File: config.mk
export PLATFORM = ihp-sg13g2
export DESIGN_NAME = voice_allocator
export DESIGN_NICKNAME = d
export VERILOG_FILES = /design/src/rtl/synth_pkg.sv /design/src/rtl/voice_slot.sv /design/src/rtl/voice_allocator.sv
export SDC_FILE = /design/constraint.sdc
export NUM_CORES = 1
export LEC_CHECK = 0
export BUFFER_PORTS_ARGS = -buffer_cell sg13g2_buf_2
export CORE_UTILIZATION = 45
export CTS_CLUSTER_SIZE = 6
export DETAILED_ROUTE_END_ITERATION = 7
export PLACE_DENSITY = 0.71
export SLEW_MARGIN = 20
export SYNTH_ARGS = -nofsm -noshare
export SYNTH_HDL_FRONTEND = slang
export SYNTH_SLANG_ARGS = --single-unit
export TNS_END_PERCENT = 5
File: constraint.sdc
create_clock -name mclk -period 17.4 [get_ports mclk]
set_input_delay 1.74 -clock mclk [delete_from_list [all_inputs] [get_ports mclk]]
set_output_delay 1.74 -clock mclk [all_outputs]
set_load 0.005 [all_outputs]
File: src/rtl/synth_pkg.sv
// Shared types for the polyphony scheduler: voice/allocator states and the captured note event.
package synth_pkg;

  localparam int NOTE_BITS = 8;
  localparam int VEL_BITS  = 8;

  typedef enum logic [1:0] {V_IDLE, V_ACTIVE, V_RELEASE} voice_state_e;
  typedef enum logic [1:0] {A_IDLE, A_SCAN, A_APPLY} alloc_state_e;

  typedef struct packed {
    logic                 on;
    logic [NOTE_BITS-1:0] note;
    logic [VEL_BITS-1:0]  velocity;
  } note_event_t;

endpackage

File: src/rtl/voice_slot.sv
// One voice: state, volume, pitch, age and release-tail timer, driven by allocator strobes.
module voice_slot
  import synth_pkg::*;
#(
  parameter int VOLUME_BITS    = 8,
  parameter int FREQ_RES_BITS  = 8,
  parameter int RELEASE_CYCLES = 65536,
  parameter int AGE_BITS       = 4
) (
  input  logic                     mclk,
  input  logic                     rst,
  input  logic                     alloc_i,
  input  logic [VOLUME_BITS-1:0]   vol_i,
  input  logic [FREQ_RES_BITS-1:0] freq_i,
  input  logic                     release_i,
  input  logic                     age_inc_i,
  output voice_state_e             state_o,
  output logic [VOLUME_BITS-1:0]   volume_o,
  output logic [FREQ_RES_BITS-1:0] freq_o,
  output logic [AGE_BITS-1:0]      age_o
);

  localparam int TIMER_BITS = $clog2(RELEASE_CYCLES + 1);
  localparam logic [TIMER_BITS-1:0] TIMER_INIT = TIMER_BITS'(RELEASE_CYCLES);
  localparam logic [AGE_BITS-1:0]   AGE_MAX    = '1;

  voice_state_e             state_q;
  logic [VOLUME_BITS-1:0]   volume_q;
  logic [FREQ_RES_BITS-1:0] freq_q;
  logic [AGE_BITS-1:0]      age_q;
  logic [TIMER_BITS-1:0]    timer_q;

  always_ff @(posedge mclk or posedge rst) begin
    if (rst) begin
      state_q  <= V_IDLE;
      volume_q <= '0;
      freq_q   <= '0;
      age_q    <= '0;
      timer_q  <= '0;
    end else begin
      if (timer_q != '0) timer_q <= timer_q - 1'b1;
      // Allocation outranks release and timer expiry landing on the same edge.
      if (alloc_i) begin
        state_q  <= V_ACTIVE;
        volume_q <= vol_i;
        freq_q   <= freq_i;
        age_q    <= '0;
        timer_q  <= '0;
      end else begin
        if (release_i && state_q == V_ACTIVE) begin
          state_q  <= V_RELEASE;
          volume_q <= '0;
          timer_q  <= TIMER_INIT;
        end else if (state_q == V_RELEASE && timer_q == TIMER_BITS'(1)) begin
          state_q <= V_IDLE;
        end
        if (age_inc_i && state_q != V_IDLE && age_q != AGE_MAX) age_q <= age_q + 1'b1;
      end
    end
  end

  assign state_o  = state_q;
  assign volume_o = volume_q;
  assign freq_o   = freq_q;
  assign age_o    = age_q;

endmodule

File: src/rtl/voice_allocator.sv
// Polyphony scheduler: accepts note events, scans voices one per cycle, then applies one allocation.
module voice_allocator
  import synth_pkg::*;
#(
  parameter int NUM_VOICES     = 8,
  parameter int VOLUME_BITS    = VEL_BITS,
  parameter int FREQ_RES_BITS  = NOTE_BITS,
  parameter int RELEASE_CYCLES = 65536,
  parameter int AGE_BITS       = 4
) (
  input  logic                                mclk,
  input  logic                                rst,
  input  logic                                ev_valid,
  output logic                                ev_ready,
  input  logic                                ev_on,
  input  logic [FREQ_RES_BITS-1:0]            ev_note,
  input  logic [VOLUME_BITS-1:0]              ev_velocity,
  input  logic                                all_notes_off,
  output logic [NUM_VOICES*VOLUME_BITS-1:0]   voice_volume,
  output logic [NUM_VOICES*FREQ_RES_BITS-1:0] voice_freq,
  output logic [NUM_VOICES-1:0]               voice_busy,
  output logic                                steal_pulse
);

  localparam int IDX_BITS = $clog2(NUM_VOICES);
  localparam logic [IDX_BITS-1:0] LAST_IDX = IDX_BITS'(NUM_VOICES - 1);

  voice_state_e             slot_state [NUM_VOICES];
  logic [VOLUME_BITS-1:0]   slot_vol   [NUM_VOICES];
  logic [FREQ_RES_BITS-1:0] slot_freq  [NUM_VOICES];
  logic [AGE_BITS-1:0]      slot_age   [NUM_VOICES];
  logic [NUM_VOICES-1:0]    alloc_vec, release_vec, age_inc_vec;

  alloc_state_e         fsm_q;
  logic                 ready_q, steal_q;
  note_event_t          ev_q;
  logic [IDX_BITS-1:0]  scan_idx_q;
  logic                 match_found_q, idle_found_q, rel_found_q, act_found_q;
  logic [IDX_BITS-1:0]  match_idx_q, idle_idx_q, rel_idx_q, act_idx_q;
  logic [AGE_BITS-1:0]  rel_age_q, act_age_q;

  logic                 accept, is_note_on, do_apply, steal_d;
  logic [IDX_BITS-1:0]  target_d;
  voice_state_e         cur_state;
  logic [FREQ_RES_BITS-1:0] cur_freq;
  logic [AGE_BITS-1:0]  cur_age;

  assign ev_ready   = ready_q & ~all_notes_off;
  assign accept     = ev_valid & ev_ready;
  assign is_note_on = ev_q.on && ev_q.velocity != '0;
  assign do_apply   = fsm_q == A_APPLY && !all_notes_off;
  assign cur_state  = slot_state[scan_idx_q];
  assign cur_freq   = slot_freq[scan_idx_q];
  assign cur_age    = slot_age[scan_idx_q];

  // Later assignments override earlier ones, so the last match below has highest priority.
  always_comb begin
    target_d = act_idx_q;
    steal_d  = is_note_on && act_found_q;
    if (rel_found_q)   begin target_d = rel_idx_q;   steal_d = 1'b0; end
    if (idle_found_q)  begin target_d = idle_idx_q;  steal_d = 1'b0; end
    if (match_found_q) begin target_d = match_idx_q; steal_d = 1'b0; end
  end

  always_ff @(posedge mclk or posedge rst) begin
    if (rst) begin
      fsm_q         <= A_IDLE;
      ready_q       <= 1'b0;
      steal_q       <= 1'b0;
      ev_q          <= '0;
      scan_idx_q    <= '0;
      match_found_q <= 1'b0;
      idle_found_q  <= 1'b0;
      rel_found_q   <= 1'b0;
      act_found_q   <= 1'b0;
      match_idx_q   <= '0;
      idle_idx_q    <= '0;
      rel_idx_q     <= '0;
      act_idx_q     <= '0;
      rel_age_q     <= '0;
      act_age_q     <= '0;
    end else begin
      steal_q <= 1'b0;
      if (all_notes_off) begin
        fsm_q   <= A_IDLE;
        ready_q <= 1'b0;
      end else begin
        case (fsm_q)
          A_IDLE: begin
            if (accept) begin
              ev_q          <= '{on: ev_on, note: ev_note, velocity: ev_velocity};
              fsm_q         <= A_SCAN;
              ready_q       <= 1'b0;
              scan_idx_q    <= '0;
              match_found_q <= 1'b0;
              idle_found_q  <= 1'b0;
              rel_found_q   <= 1'b0;
              act_found_q   <= 1'b0;
            end else begin
              ready_q <= 1'b1;
            end
          end
          A_SCAN: begin
            // Strict comparisons keep the lowest index on ties.
            if (cur_state != V_IDLE && cur_freq == ev_q.note && !match_found_q) begin
              match_found_q <= 1'b1;
              match_idx_q   <= scan_idx_q;
            end
            if (cur_state == V_IDLE && !idle_found_q) begin
              idle_found_q <= 1'b1;
              idle_idx_q   <= scan_idx_q;
            end
            if (cur_state == V_RELEASE && (!rel_found_q || cur_age > rel_age_q)) begin
              rel_found_q <= 1'b1;
              rel_idx_q   <= scan_idx_q;
              rel_age_q   <= cur_age;
            end
            if (cur_state == V_ACTIVE && (!act_found_q || cur_age > act_age_q)) begin
              act_found_q <= 1'b1;
              act_idx_q   <= scan_idx_q;
              act_age_q   <= cur_age;
            end
            if (scan_idx_q == LAST_IDX) fsm_q <= A_APPLY;
            else                        scan_idx_q <= scan_idx_q + 1'b1;
          end
          A_APPLY: begin
            fsm_q   <= A_IDLE;
            steal_q <= steal_d;
          end
          default: fsm_q <= A_IDLE;
        endcase
      end
    end
  end

  assign steal_pulse = steal_q;

  for (genvar gi = 0; gi < NUM_VOICES; gi++) begin : g_voice
    assign alloc_vec[gi]   = do_apply && is_note_on && target_d == IDX_BITS'(gi);
    assign age_inc_vec[gi] = do_apply && is_note_on && target_d != IDX_BITS'(gi);
    assign release_vec[gi] = all_notes_off ||
                             (do_apply && !is_note_on && slot_freq[gi] == ev_q.note);

    voice_slot #(
      .VOLUME_BITS   (VOLUME_BITS),
      .FREQ_RES_BITS (FREQ_RES_BITS),
      .RELEASE_CYCLES(RELEASE_CYCLES),
      .AGE_BITS      (AGE_BITS)
    ) u_slot (
      .mclk     (mclk),
      .rst      (rst),
      .alloc_i  (alloc_vec[gi]),
      .vol_i    (ev_q.velocity),
      .freq_i   (ev_q.note),
      .release_i(release_vec[gi]),
      .age_inc_i(age_inc_vec[gi]),
      .state_o  (slot_state[gi]),
      .volume_o (slot_vol[gi]),
      .freq_o   (slot_freq[gi]),
      .age_o    (slot_age[gi])
    );

    assign voice_volume[gi*VOLUME_BITS +: VOLUME_BITS]     = slot_vol[gi];
    assign voice_freq[gi*FREQ_RES_BITS +: FREQ_RES_BITS]   = slot_freq[gi];
    assign voice_busy[gi]                                  = slot_state[gi] != V_IDLE;
  end

endmodule

==> reports/qor.yml, run 1 <==
num_antenna_cells: 0
drt_wl_total_microns: 67400
via_per_inst: 6.79
dpl_cell_area_sq_um: 34100
nWellTaps: 0
synth_flop_cell: "dfrbpq_1"
post_cts_resized: 0
hold_slack_ps: 287
setup_slack_ps: 13590
cp-start-kind: "primary input"
muxShareOfSynthArea: 0.0986
max_freq_ghz: 0.262
syn_nets: 1871
p_per_area_nw_per_um2: 67.5
worstMarginPinSlew_ps: 556
grt-ovfl-total: 0
vdd_drop_max_mv: 1.12
fin_skew_ps: 8.07
post-place-ws_ps: 13590
p_clk_frac: 0.375
reg2reg_slack_ps: 14910
rr_worst_depth: 11
clk_pin_slew_ps: 20
syn_area_sq_um: 34500
die_w_microns: 312
power_frac_seq: 0.490
cts_made_buffers: 77
dieArea_sq_um: 97400
cts_tree: "done"
syn_inst: 1850
layout-drive-gt1-share: 0.131
nFillCells: 4033
gp_congestion: 0.537
clk_latency_ps: 400
seq_area_frac_synth: 0.511
timing.rr.end: "g_voice[0].u_slot.volume_o[1]"
synth_seq_cells: 360
postCtsSetupBuffers: 0
syn_avg_cell_area_sq_um: 18.7
cp.required_ps: 15660
die_height_microns: 312
crit_path_max_fanout: 6
swShare: 0.209
layout_commonest_cell: "dfrbpq_1"
dr.pass1.iters: 5
layout_common_cells: "dfrbpq_1 (360), buf_2 (158), nor2_1 (152)"
yosys_warnings: 1
grt_max_degree: 17
power.switching_mw: 0.534
cts_hold_buf: 0
hold-path-cell-count: 2
finalSetupTns_ps: 0
synth_cell_types: 38
track_usage: 0.0896
rr_startpoint: "ev_q[13]"
ant_nets: 0
io_buffers: 158
final-setup-viol-count: 0
cp-end-kind: "output pin"
clock-sinks: 360
h-tree-depth: 4
synth_compound_gate_area_share: 0.0683
clock-root-buffer: "buf_8"
io_pins: 159
whs_endpoint: "idle_idx_q[0]"
synth_comb_area_leader: "simple AND/OR/NAND/NOR gates"
grt_pass1_vias: 13857
outcome: "complete, but fails checks"
cap_violations: 0
path_class: "primary input to output pin"
fin_area_sq_um: 37700
hpwl_microns: 51600
synth-xor-area-share: 0.0664
slew_viol_final: 0
hp-class: "flip-flop to flip-flop"
violations: "max-fanout violations"
worstHoldStart: "idle_idx_q[0]"
core-area_sq_um: 75200
relSlewSlack: 0.778
rsz0062_at_grt: "no"
via_count: 13587
drv_fanout: 1
fin_crit_ps: 3810
fin_crit_sh: 0.219
remaining_drc_errors: 0
p_int_mw: 2.01
placementRows: 72
area_delta_synth_final_pct: 9.30
total_leakage_power_nw: 2620
antenna_found_initial: 0
combPwrFrac: 0.135
hold_viol: 0
drtIter0Drc: 847
grt_first_pass_wirelength_microns: 103000
yosys.area_share.simple: 0.156
fin_nets: 2019
arrival_ps: 2070
clock_path_buffers: 3
initial_core_util: 0.459
wl_per_cell_microns: 33.7
-- state kept, by name, indices dropped and copies added (netlist names), 3 cells and up --
name and cells:
g_voice.u_slot.timer_q 136, g_voice.u_slot.freq_o 64, g_voice.u_slot.volume_o 64, g_voice.u_slot.age_o 32
ev_q 17, g_voice.u_slot.state_o 16, act_age_q 4, rel_age_q 4
act_idx_q 3, idle_idx_q 3, match_idx_q 3, rel_idx_q 3
scan_idx_q 3
-- cells by family (layout without fill, tap and decap cells) --
family                    Yosys count  after routing
AOI/OAI and AO/OA                 250            250
xor gates and xnor gates          158            158
buffers and inverters             331            481
DFF                               360            360
muxes                             161            161
and+or+nand+nor                   590            590
-- worst max path at each step --
| stage | slack (ps) | endpoint | depth (start not counted) | start |
|---|---|---|---|---|
| 6_report | 13590 | ev_ready | 3 | all_notes_off |
| 5_1_grt | 13530 | ev_ready | 3 | all_notes_off |
| 4_1_cts | 13580 | ev_ready | 3 | all_notes_off |
| 3_5_place_dp | 13590 | ev_ready | 3 | all_notes_off |
| 3_3_place_gp | 13600 | ev_ready | 3 | all_notes_off |
| 2_1_floorplan | 9390 | act_age_q[0] | 1 | rst |
-- stage by stage --
stage           util  power [mW]  std cells
6_report       0.502        2.55       2000
5_1_grt        0.502        2.61       2000
2_1_floorplan      -        1.56       1850
3_3_place_gp   0.453        1.58       1919
3_5_place_dp   0.453        1.59       1919
4_1_cts        0.502        2.55       2000
-- layer usage --
metal,global-route usage,routed length [microns],up-vias
Metal5,0,67,-
Metal4,0.00196,2240,13
Metal3,0.143,30000,341
Metal2,0.221,35100,6443
Metal1,-,-,6790
-- Yosys cell counts, types with 11 or more instances --
library cell  instances  area, sq um
dfrbpq_1            360        17600
nor2_1              152         1100
o21ai_1             141         1280
mux2_1              135         2450
xnor2_1             123         1790
nand2_1             112          813
buf_1                98          711
inv_1                89          484
a21oi_1              85          771
buf_2                61          553
nand3_1              51          463
nor3_1               47          426
nand4_1              45          490
buf_8                43         1010
xor2_1               35          508
nor2b_1              32          290
buf_4                31          450
nor4_1               27          294
nand2b_1             25          227
mux4_1               24          914
or2_1                23          209
and3_1               15          191
a21o_1               11          140
and2_1               11         99.8
nor4_2               11          240
-- critical path, cell delays in order --
cell    delay (ps)
buf_2          100
nor2_1         120
buf_2          110
-- power by group through the flow --
stage	sequential (mW)	combinational (mW)	clock, mW
after floorplan	1.23	0.327	0
after global placement	1.25	0.334	0
after detailed placement	1.25	0.338	0
after CTS	1.25	0.341	0.959
after global routing	1.26	0.370	0.989
final	1.25	0.344	0.956
-- final cells by class --
| cell class | count | area (sq um) | share of cell area |
|---|---|---|---|
| repair buffers | 307 | 2510 | 0.0666 |
| flip-flops and latches | 360 | 17600 | 0.467 |
| clock buffers | 81 | 3650 | 0.0968 |
| inverters | 93 | 513 | 0.0136 |
| multi-input cells | 1159 | 13400 | 0.356 |
Power figures use the tool's default switching activity.
==> run 2: changes to the inputs <==
--- a/config.mk
+++ b/config.mk
@@ -9,7 +9,7 @@
 export CORE_UTILIZATION = 45
 export CTS_CLUSTER_SIZE = 6
 export DETAILED_ROUTE_END_ITERATION = 7
-export PLACE_DENSITY = 0.71
+export PLACE_DENSITY = 0.74
 export SLEW_MARGIN = 20
 export SYNTH_ARGS = -nofsm -noshare
 export SYNTH_HDL_FRONTEND = slang
==> constraint.sdc (replaced) <==
create_clock -name mclk -period 3.1 [get_ports mclk]
set_input_delay 0.31 -clock mclk [delete_from_list [all_inputs] [get_ports mclk]]
set_output_delay 0.31 -clock mclk [all_outputs]
set_load 0.005 [all_outputs]
==> run 2 against run 1 <==
Net effect: the run still ends with max-fanout violations unresolved; non-clock buffer count decreased by 2; final cell count fell by 0.10%; clock power grew to 5.6 times the previous value; clock-buffer cell count unchanged; worst hold slack worse by 200 ps; critical endpoint is now g_voice[6].u_slot.freq_o[4]; highest routed layer unchanged.
==> reports/qor.yml, run 2 (synthesized netlist as in run 1, its figures left out) <==
final_core_util: 0.502  # about the same
whs_endpoint: "ready_q"
grt_first_pass_wirelength_microns: 104000  # +1.3%
hold-path-cell-count: 2  # unchanged
grt_max_degree: 17  # unchanged
io_pins: 159  # unchanged
layout_commonest_cell: "dfrbpq_1"
fin_crit_sh: 0.754
dr.pass1.iters: 5  # unchanged
hold_viol: 0  # unchanged
cap_violations: 0  # unchanged
io_buffers: 158  # unchanged
slew_viol_final: 0  # unchanged
layout-drive-gt1-share: 0.133  # +0.00263
clk_latency_ps: 400  # about the same
post-place-ws_ps: 867  # -12720 ps
layout_common_cells: "dfrbpq_1 (360), buf_2 (162), nor2_1 (152)"
cts_made_buffers: 77  # unchanged
placed_cells: 1917  # -0.10%
p_per_area_nw_per_um2: 379  # +460%
fin_skew_ps: 12.5  # +4.44 ps
clk_pin_slew_ps: 20  # about the same
post_cts_resized: 0  # unchanged
regArea_sq_um: 17600  # unchanged
clock-sinks: 360  # unchanged
track_usage: 0.0911  # +0.00145
via_per_inst: 6.89  # +1.4%
worstHoldStart: "all_notes_off"
stdcell_count: 1998  # -0.10%
final-setup-viol-count: 0  # unchanged
grt-ovfl-total: 0  # unchanged
wl_per_cell_microns: 34.5  # +2.5%
rsz0062_at_grt: "no"
arrival_ps: 2610  # +540 ps
reg2reg_slack_ps: 760  # -14150 ps
setup_slack_ps: 764  # -12820 ps
num_antenna_cells: 0  # unchanged
relSlewSlack: 0.755  # -0.0235
drv_fanout: 1  # unchanged
cp-start-kind: "flip-flop"
h-tree-depth: 4  # unchanged
ant_nets: 0  # unchanged
violations: "max-fanout violations"
worstMarginPinSlew_ps: 615  # +58.8 ps
hpwl_microns: 52500  # +1.7%
die_height_microns: 312  # unchanged
rr_startpoint: "ev_q[4]"
cts_tree: "done"
remaining_drc_errors: 0  # unchanged
max_freq_ghz: 0.428
top_register: "g_voice.u_slot.timer_q"
nFillCells: 4062  # +0.72%
fin_crit_ps: 2340
area_delta_synth_final_pct: 9.29  # about the same
gp_congestion: 0.530  # -1.3%
postCtsSetupBuffers: 0  # unchanged
path_class: "flip-flop to flip-flop"
multiInputGateArea_sq_um: 13400  # unchanged
nWellTaps: 0  # unchanged
placementRows: 72  # unchanged
rr_worst_depth: 7  # -4
fin_area_sq_um: 37700  # about the same
drt_wl_total_microns: 69000  # +2.4%
largest_register_ff_count: 136  # unchanged
fin_nets: 2017  # -0.099%
dieArea_sq_um: 97400  # unchanged
timing.rr.end: "g_voice[6].u_slot.freq_o[4]"
outcome: "complete, but fails checks"
dpl_cell_area_sq_um: 34100  # about the same
antenna_found_initial: 0  # unchanged
clock-root-buffer: "buf_8"
total_leakage_power_nw: 2620  # -0.25%
die_w_microns: 312  # unchanged
clock_path_buffers: 3  # unchanged
finalSetupTns_ps: 0  # unchanged
core-area_sq_um: 75200  # unchanged
drtIter0Drc: 911  # +7.6%
vdd_drop_max_mv: 10.5  # +840%
cts_hold_buf: 0  # unchanged
initial_core_util: 0.459  # unchanged
cp-end-kind: "flip-flop"
cp.required_ps: 3380  # -12280 ps
hp-class: "primary input to flip-flop"
grt_pass1_vias: 13891  # +0.25%
via_count: 13761  # +1.3%
crit_path_max_fanout: 8  # +2
==> run 2: cell count changes in the layout (fill, tap and decap cells not counted) <==
| cell | before | now |
|---|---|---|
| inv_4 | 0 | 1 |
| buf_1 | 149 | 143 |
| inv_1 | 89 | 88 |
| buf_2 | 158 | 162 |
==> run 2: worst max-delay path, stage by stage, from the launching register on <==
cell	delay [ps]
dfrbpq_1	230
nor4_1	90
a21oi_1	260
nand2_1	310
a221oi_1	490
buf_1	270
buf_1	320
mux2_1	240
==> run 2: how the worst max path moves through the flow <==
stage / to / start / depth (start not counted) / slack, ps
3_3_place_gp: g_voice[3].u_slot.volume_o[0] / ev_q[13] / 9 / 940
3_5_place_dp: g_voice[7].u_slot.volume_o[4] / ev_q[15] / 10 / 870
6_report: g_voice[6].u_slot.freq_o[4] / ev_q[4] / 7 / 760
2_1_floorplan: act_age_q[0] / rst / 1 / 1020
5_1_grt: g_voice[3].u_slot.volume_o[0] / ev_q[13] / 9 / 640
4_1_cts: g_voice[7].u_slot.volume_o[4] / ev_q[15] / 10 / 850
==> run 2: area by class of cell <==
class	instances	share of cell area
clock buffer	81	0.0968
inverter	93	0.0137
multi-input combinational	1159	0.356
sequential	360	0.467
timing repair buffer	305	0.0664
==> run 2: routing by layer <==
layer / wire (microns) / vias to the layer above / share of wire / global-route usage
Metal1: - / 6797 / - / -
Metal2: 35700 / 6570 / 0.52 / 0.221
Metal3: 30600 / 388 / 0.44 / 0.146
Metal4: 2740 / 6 / 0.040 / 0.00483
Metal5: 19 / - / 0.00028 / 0
==> run 2: through the flow <==
stage               hold slack (ps)  power, mW
floorplan                       263       8.63
global placement                283       8.86
detailed placement              289       8.93
CTS                            51.3       14.3
global route                   44.9       14.7
finish                         91.5       14.3
==> run 2: power by group <==
group / internal (mW) / switching, mW
Sequential: 6.63 / 0.347
Combinational: 0.899 / 1.06
Clock: 3.76 / 1.58
==> run 3: changes to the inputs <==
==> constraint.sdc (replaced) <==
create_clock -name mclk -period 1.95 [get_ports mclk]
set_input_delay 0.195 -clock mclk [delete_from_list [all_inputs] [get_ports mclk]]
set_output_delay 0.195 -clock mclk [all_outputs]
set_load 0.005 [all_outputs]
==> run 3 against run 2 <==
Net effect: the flow still finishes with violations (max-fanout violations); worst hold slack improved by 79 ps; sequential power rose by 59%; final area rose by 2.5%; global-route usage rose by 0.062 points; flip-flop and latch count did not move; clock power rose by 59%; clock-buffer cell count did not move; largest power group unchanged.
==> reports/qor.yml, run 3 (synthesized netlist as in run 1, its figures left out) <==
drtIter0Drc: 840  # -7.8%
cp-end-kind: "flip-flop"
arrival_ps: 2180  # -430 ps
worstMarginPinSlew_ps: 516  # -98.9 ps
p_per_area_nw_per_um2: 591  # +56%
gp_congestion: 0.540  # +1.9%
vdd_drop_max_mv: 10.2  # -2.8%
die_height_microns: 312  # unchanged
fin_skew_ps: 19.5  # +6.97 ps
num_antenna_cells: 0  # unchanged
placementRows: 72  # unchanged
layout-drive-gt1-share: 0.149  # +0.0155
max_freq_ghz: 0.528  # +23%
total_leakage_power_nw: 2580  # -1.4%
violations: "max-fanout violations"
area_delta_synth_final_pct: 12.0
grt_first_pass_wirelength_microns: 105000  # +1.1%
fin_crit_ps: 1890  # -444 ps
clk_latency_ps: 400  # about the same
grt_pass1_vias: 14217  # +2.3%
nWellTaps: 0  # unchanged
remaining_drc_errors: 0  # unchanged
final-setup-viol-count: 0  # unchanged
ant_nets: 0  # unchanged
hp-class: "primary input to asynchronous set/reset pin"
grt-ovfl-total: 0  # unchanged
hold_slack_ps: 171  # +79.3 ps
wl_per_cell_microns: 33.4  # -3.4%
relSlewSlack: 0.794  # +0.0394
cp.required_ps: 2230  # -1150 ps
layout_common_cells: "dfrbpq_1 (359), buf_2 (186), buf_1 (161)"
path_class: "flip-flop to flip-flop"
fin_crit_sh: 0.970  # +0.217
outcome: "complete, but fails checks"
largest_register_ff_count: 136  # unchanged
antenna_found_initial: 0  # unchanged
drt_wl_total_microns: 69200  # +0.20%
finalSetupTns_ps: 0  # unchanged
dr.pass1.iters: 5  # unchanged
initial_core_util: 0.459  # unchanged
fin_nets: 2091  # +3.7%
cts_tree: "done"
die_w_microns: 312  # unchanged
cap_violations: 0  # unchanged
core-area_sq_um: 75200  # unchanged
clk_pin_slew_ps: 20  # about the same
dieArea_sq_um: 97400  # unchanged
via_count: 13988  # +1.6%
clock_path_buffers: 3  # unchanged
grt_max_degree: 17  # unchanged
clock-sinks: 360  # unchanged
rsz0062_at_grt: "yes"
cp-start-kind: "flip-flop"
top_register: "g_voice.u_slot.timer_q"
layout_commonest_cell: "dfrbpq_1"
io_pins: 159  # unchanged
io_buffers: 158  # unchanged
track_usage: 0.0917  # +0.000619
h-tree-depth: 4  # unchanged
crit_path_max_fanout: 8  # unchanged
clock-root-buffer: "buf_8"
cts_made_buffers: 77  # unchanged
slew_viol_final: 0  # unchanged
drv_fanout: 1  # unchanged
via_per_inst: 6.75  # -2.0%
hpwl_microns: 52500  # about the same
hold_viol: 0  # unchanged
run 3: cell count changes in the layout (fill, tap and decap cells not counted), moves of 6 or more:
cell	change
buf_2	+24
dlygate4sd3_1	+19
buf_1	+18
buf_4	+7
buf_8	+6
run 3: worst max-delay path, stage by stage (launching register included):
cell and delay [ps]:
dfrbpq_1 290, buf_1 240, mux2_1 210, mux4_1 200, xnor2_1 140, nand4_1 240
nor4_2 240, mux2_1 210
run 3: timing repair:
action,CTS,global route
hold buffers,18,1
setup buffers,0,3
resized for setup,0,7
hold endpoints to repair,18,1
endpoints found under the setup margin,0,87
run 3: final timing paths:
path	start	to	slack [ps]	cells past startpoint
max	scan_idx_q[2]	match_idx_q[0]	60	7
min	rst	g_voice[3].u_slot.timer_q[14]	170	3
max reg2reg	scan_idx_q[2]	match_idx_q[0]	60	7
min reg2reg	idle_idx_q[0]	idle_idx_q[0]	290	2
max in group asynchronous	rst	g_voice[4].u_slot.freq_o[0]	1210	5
min in group mclk	idle_idx_q[0]	idle_idx_q[0]	290	2
run 3: where the power goes:
group	total [mW]	switching, mW	internal (mW)
Sequential	11.1	0.583	10.5
Combinational	3.22	1.69	1.54
Clock	8.51	2.53	5.98
run 3: through the flow:
| stage | worst slack (ps) | cell area, sq um | power [mW] | utilization | instances |
|---|---|---|---|---|---|
| floorplan | 456 | 34500 | 13.7 | - | 1850 |
| global placement | 116 | 34600 | 14.2 | 0.460 | 1969 |
| detailed placement | 38.7 | 34600 | 14.3 | 0.460 | 1969 |
| CTS | 28.1 | 38600 | 22.8 | 0.513 | 2068 |
| global route | -5.16 | 38700 | 23.5 | 0.514 | 2072 |
| finish | 57.5 | 38700 | 22.9 | 0.514 | 2072 |
run 3: area by class of cell:
class	instances	area [sq um]
flip-flops and latches	360	17600
clock buffers	81	3650
multi-input cells	1159	13500
fillers	3991	36600
repair buffers	379	3410
inverters	93	526
run 3: metal layers:
layer,part of all wire,wire [microns],GRT usage
Metal3,0.43,29700,0.142
Metal5,0.0012,83,0
Metal2,0.53,37000,0.232
Metal4,0.034,2380,0.00170
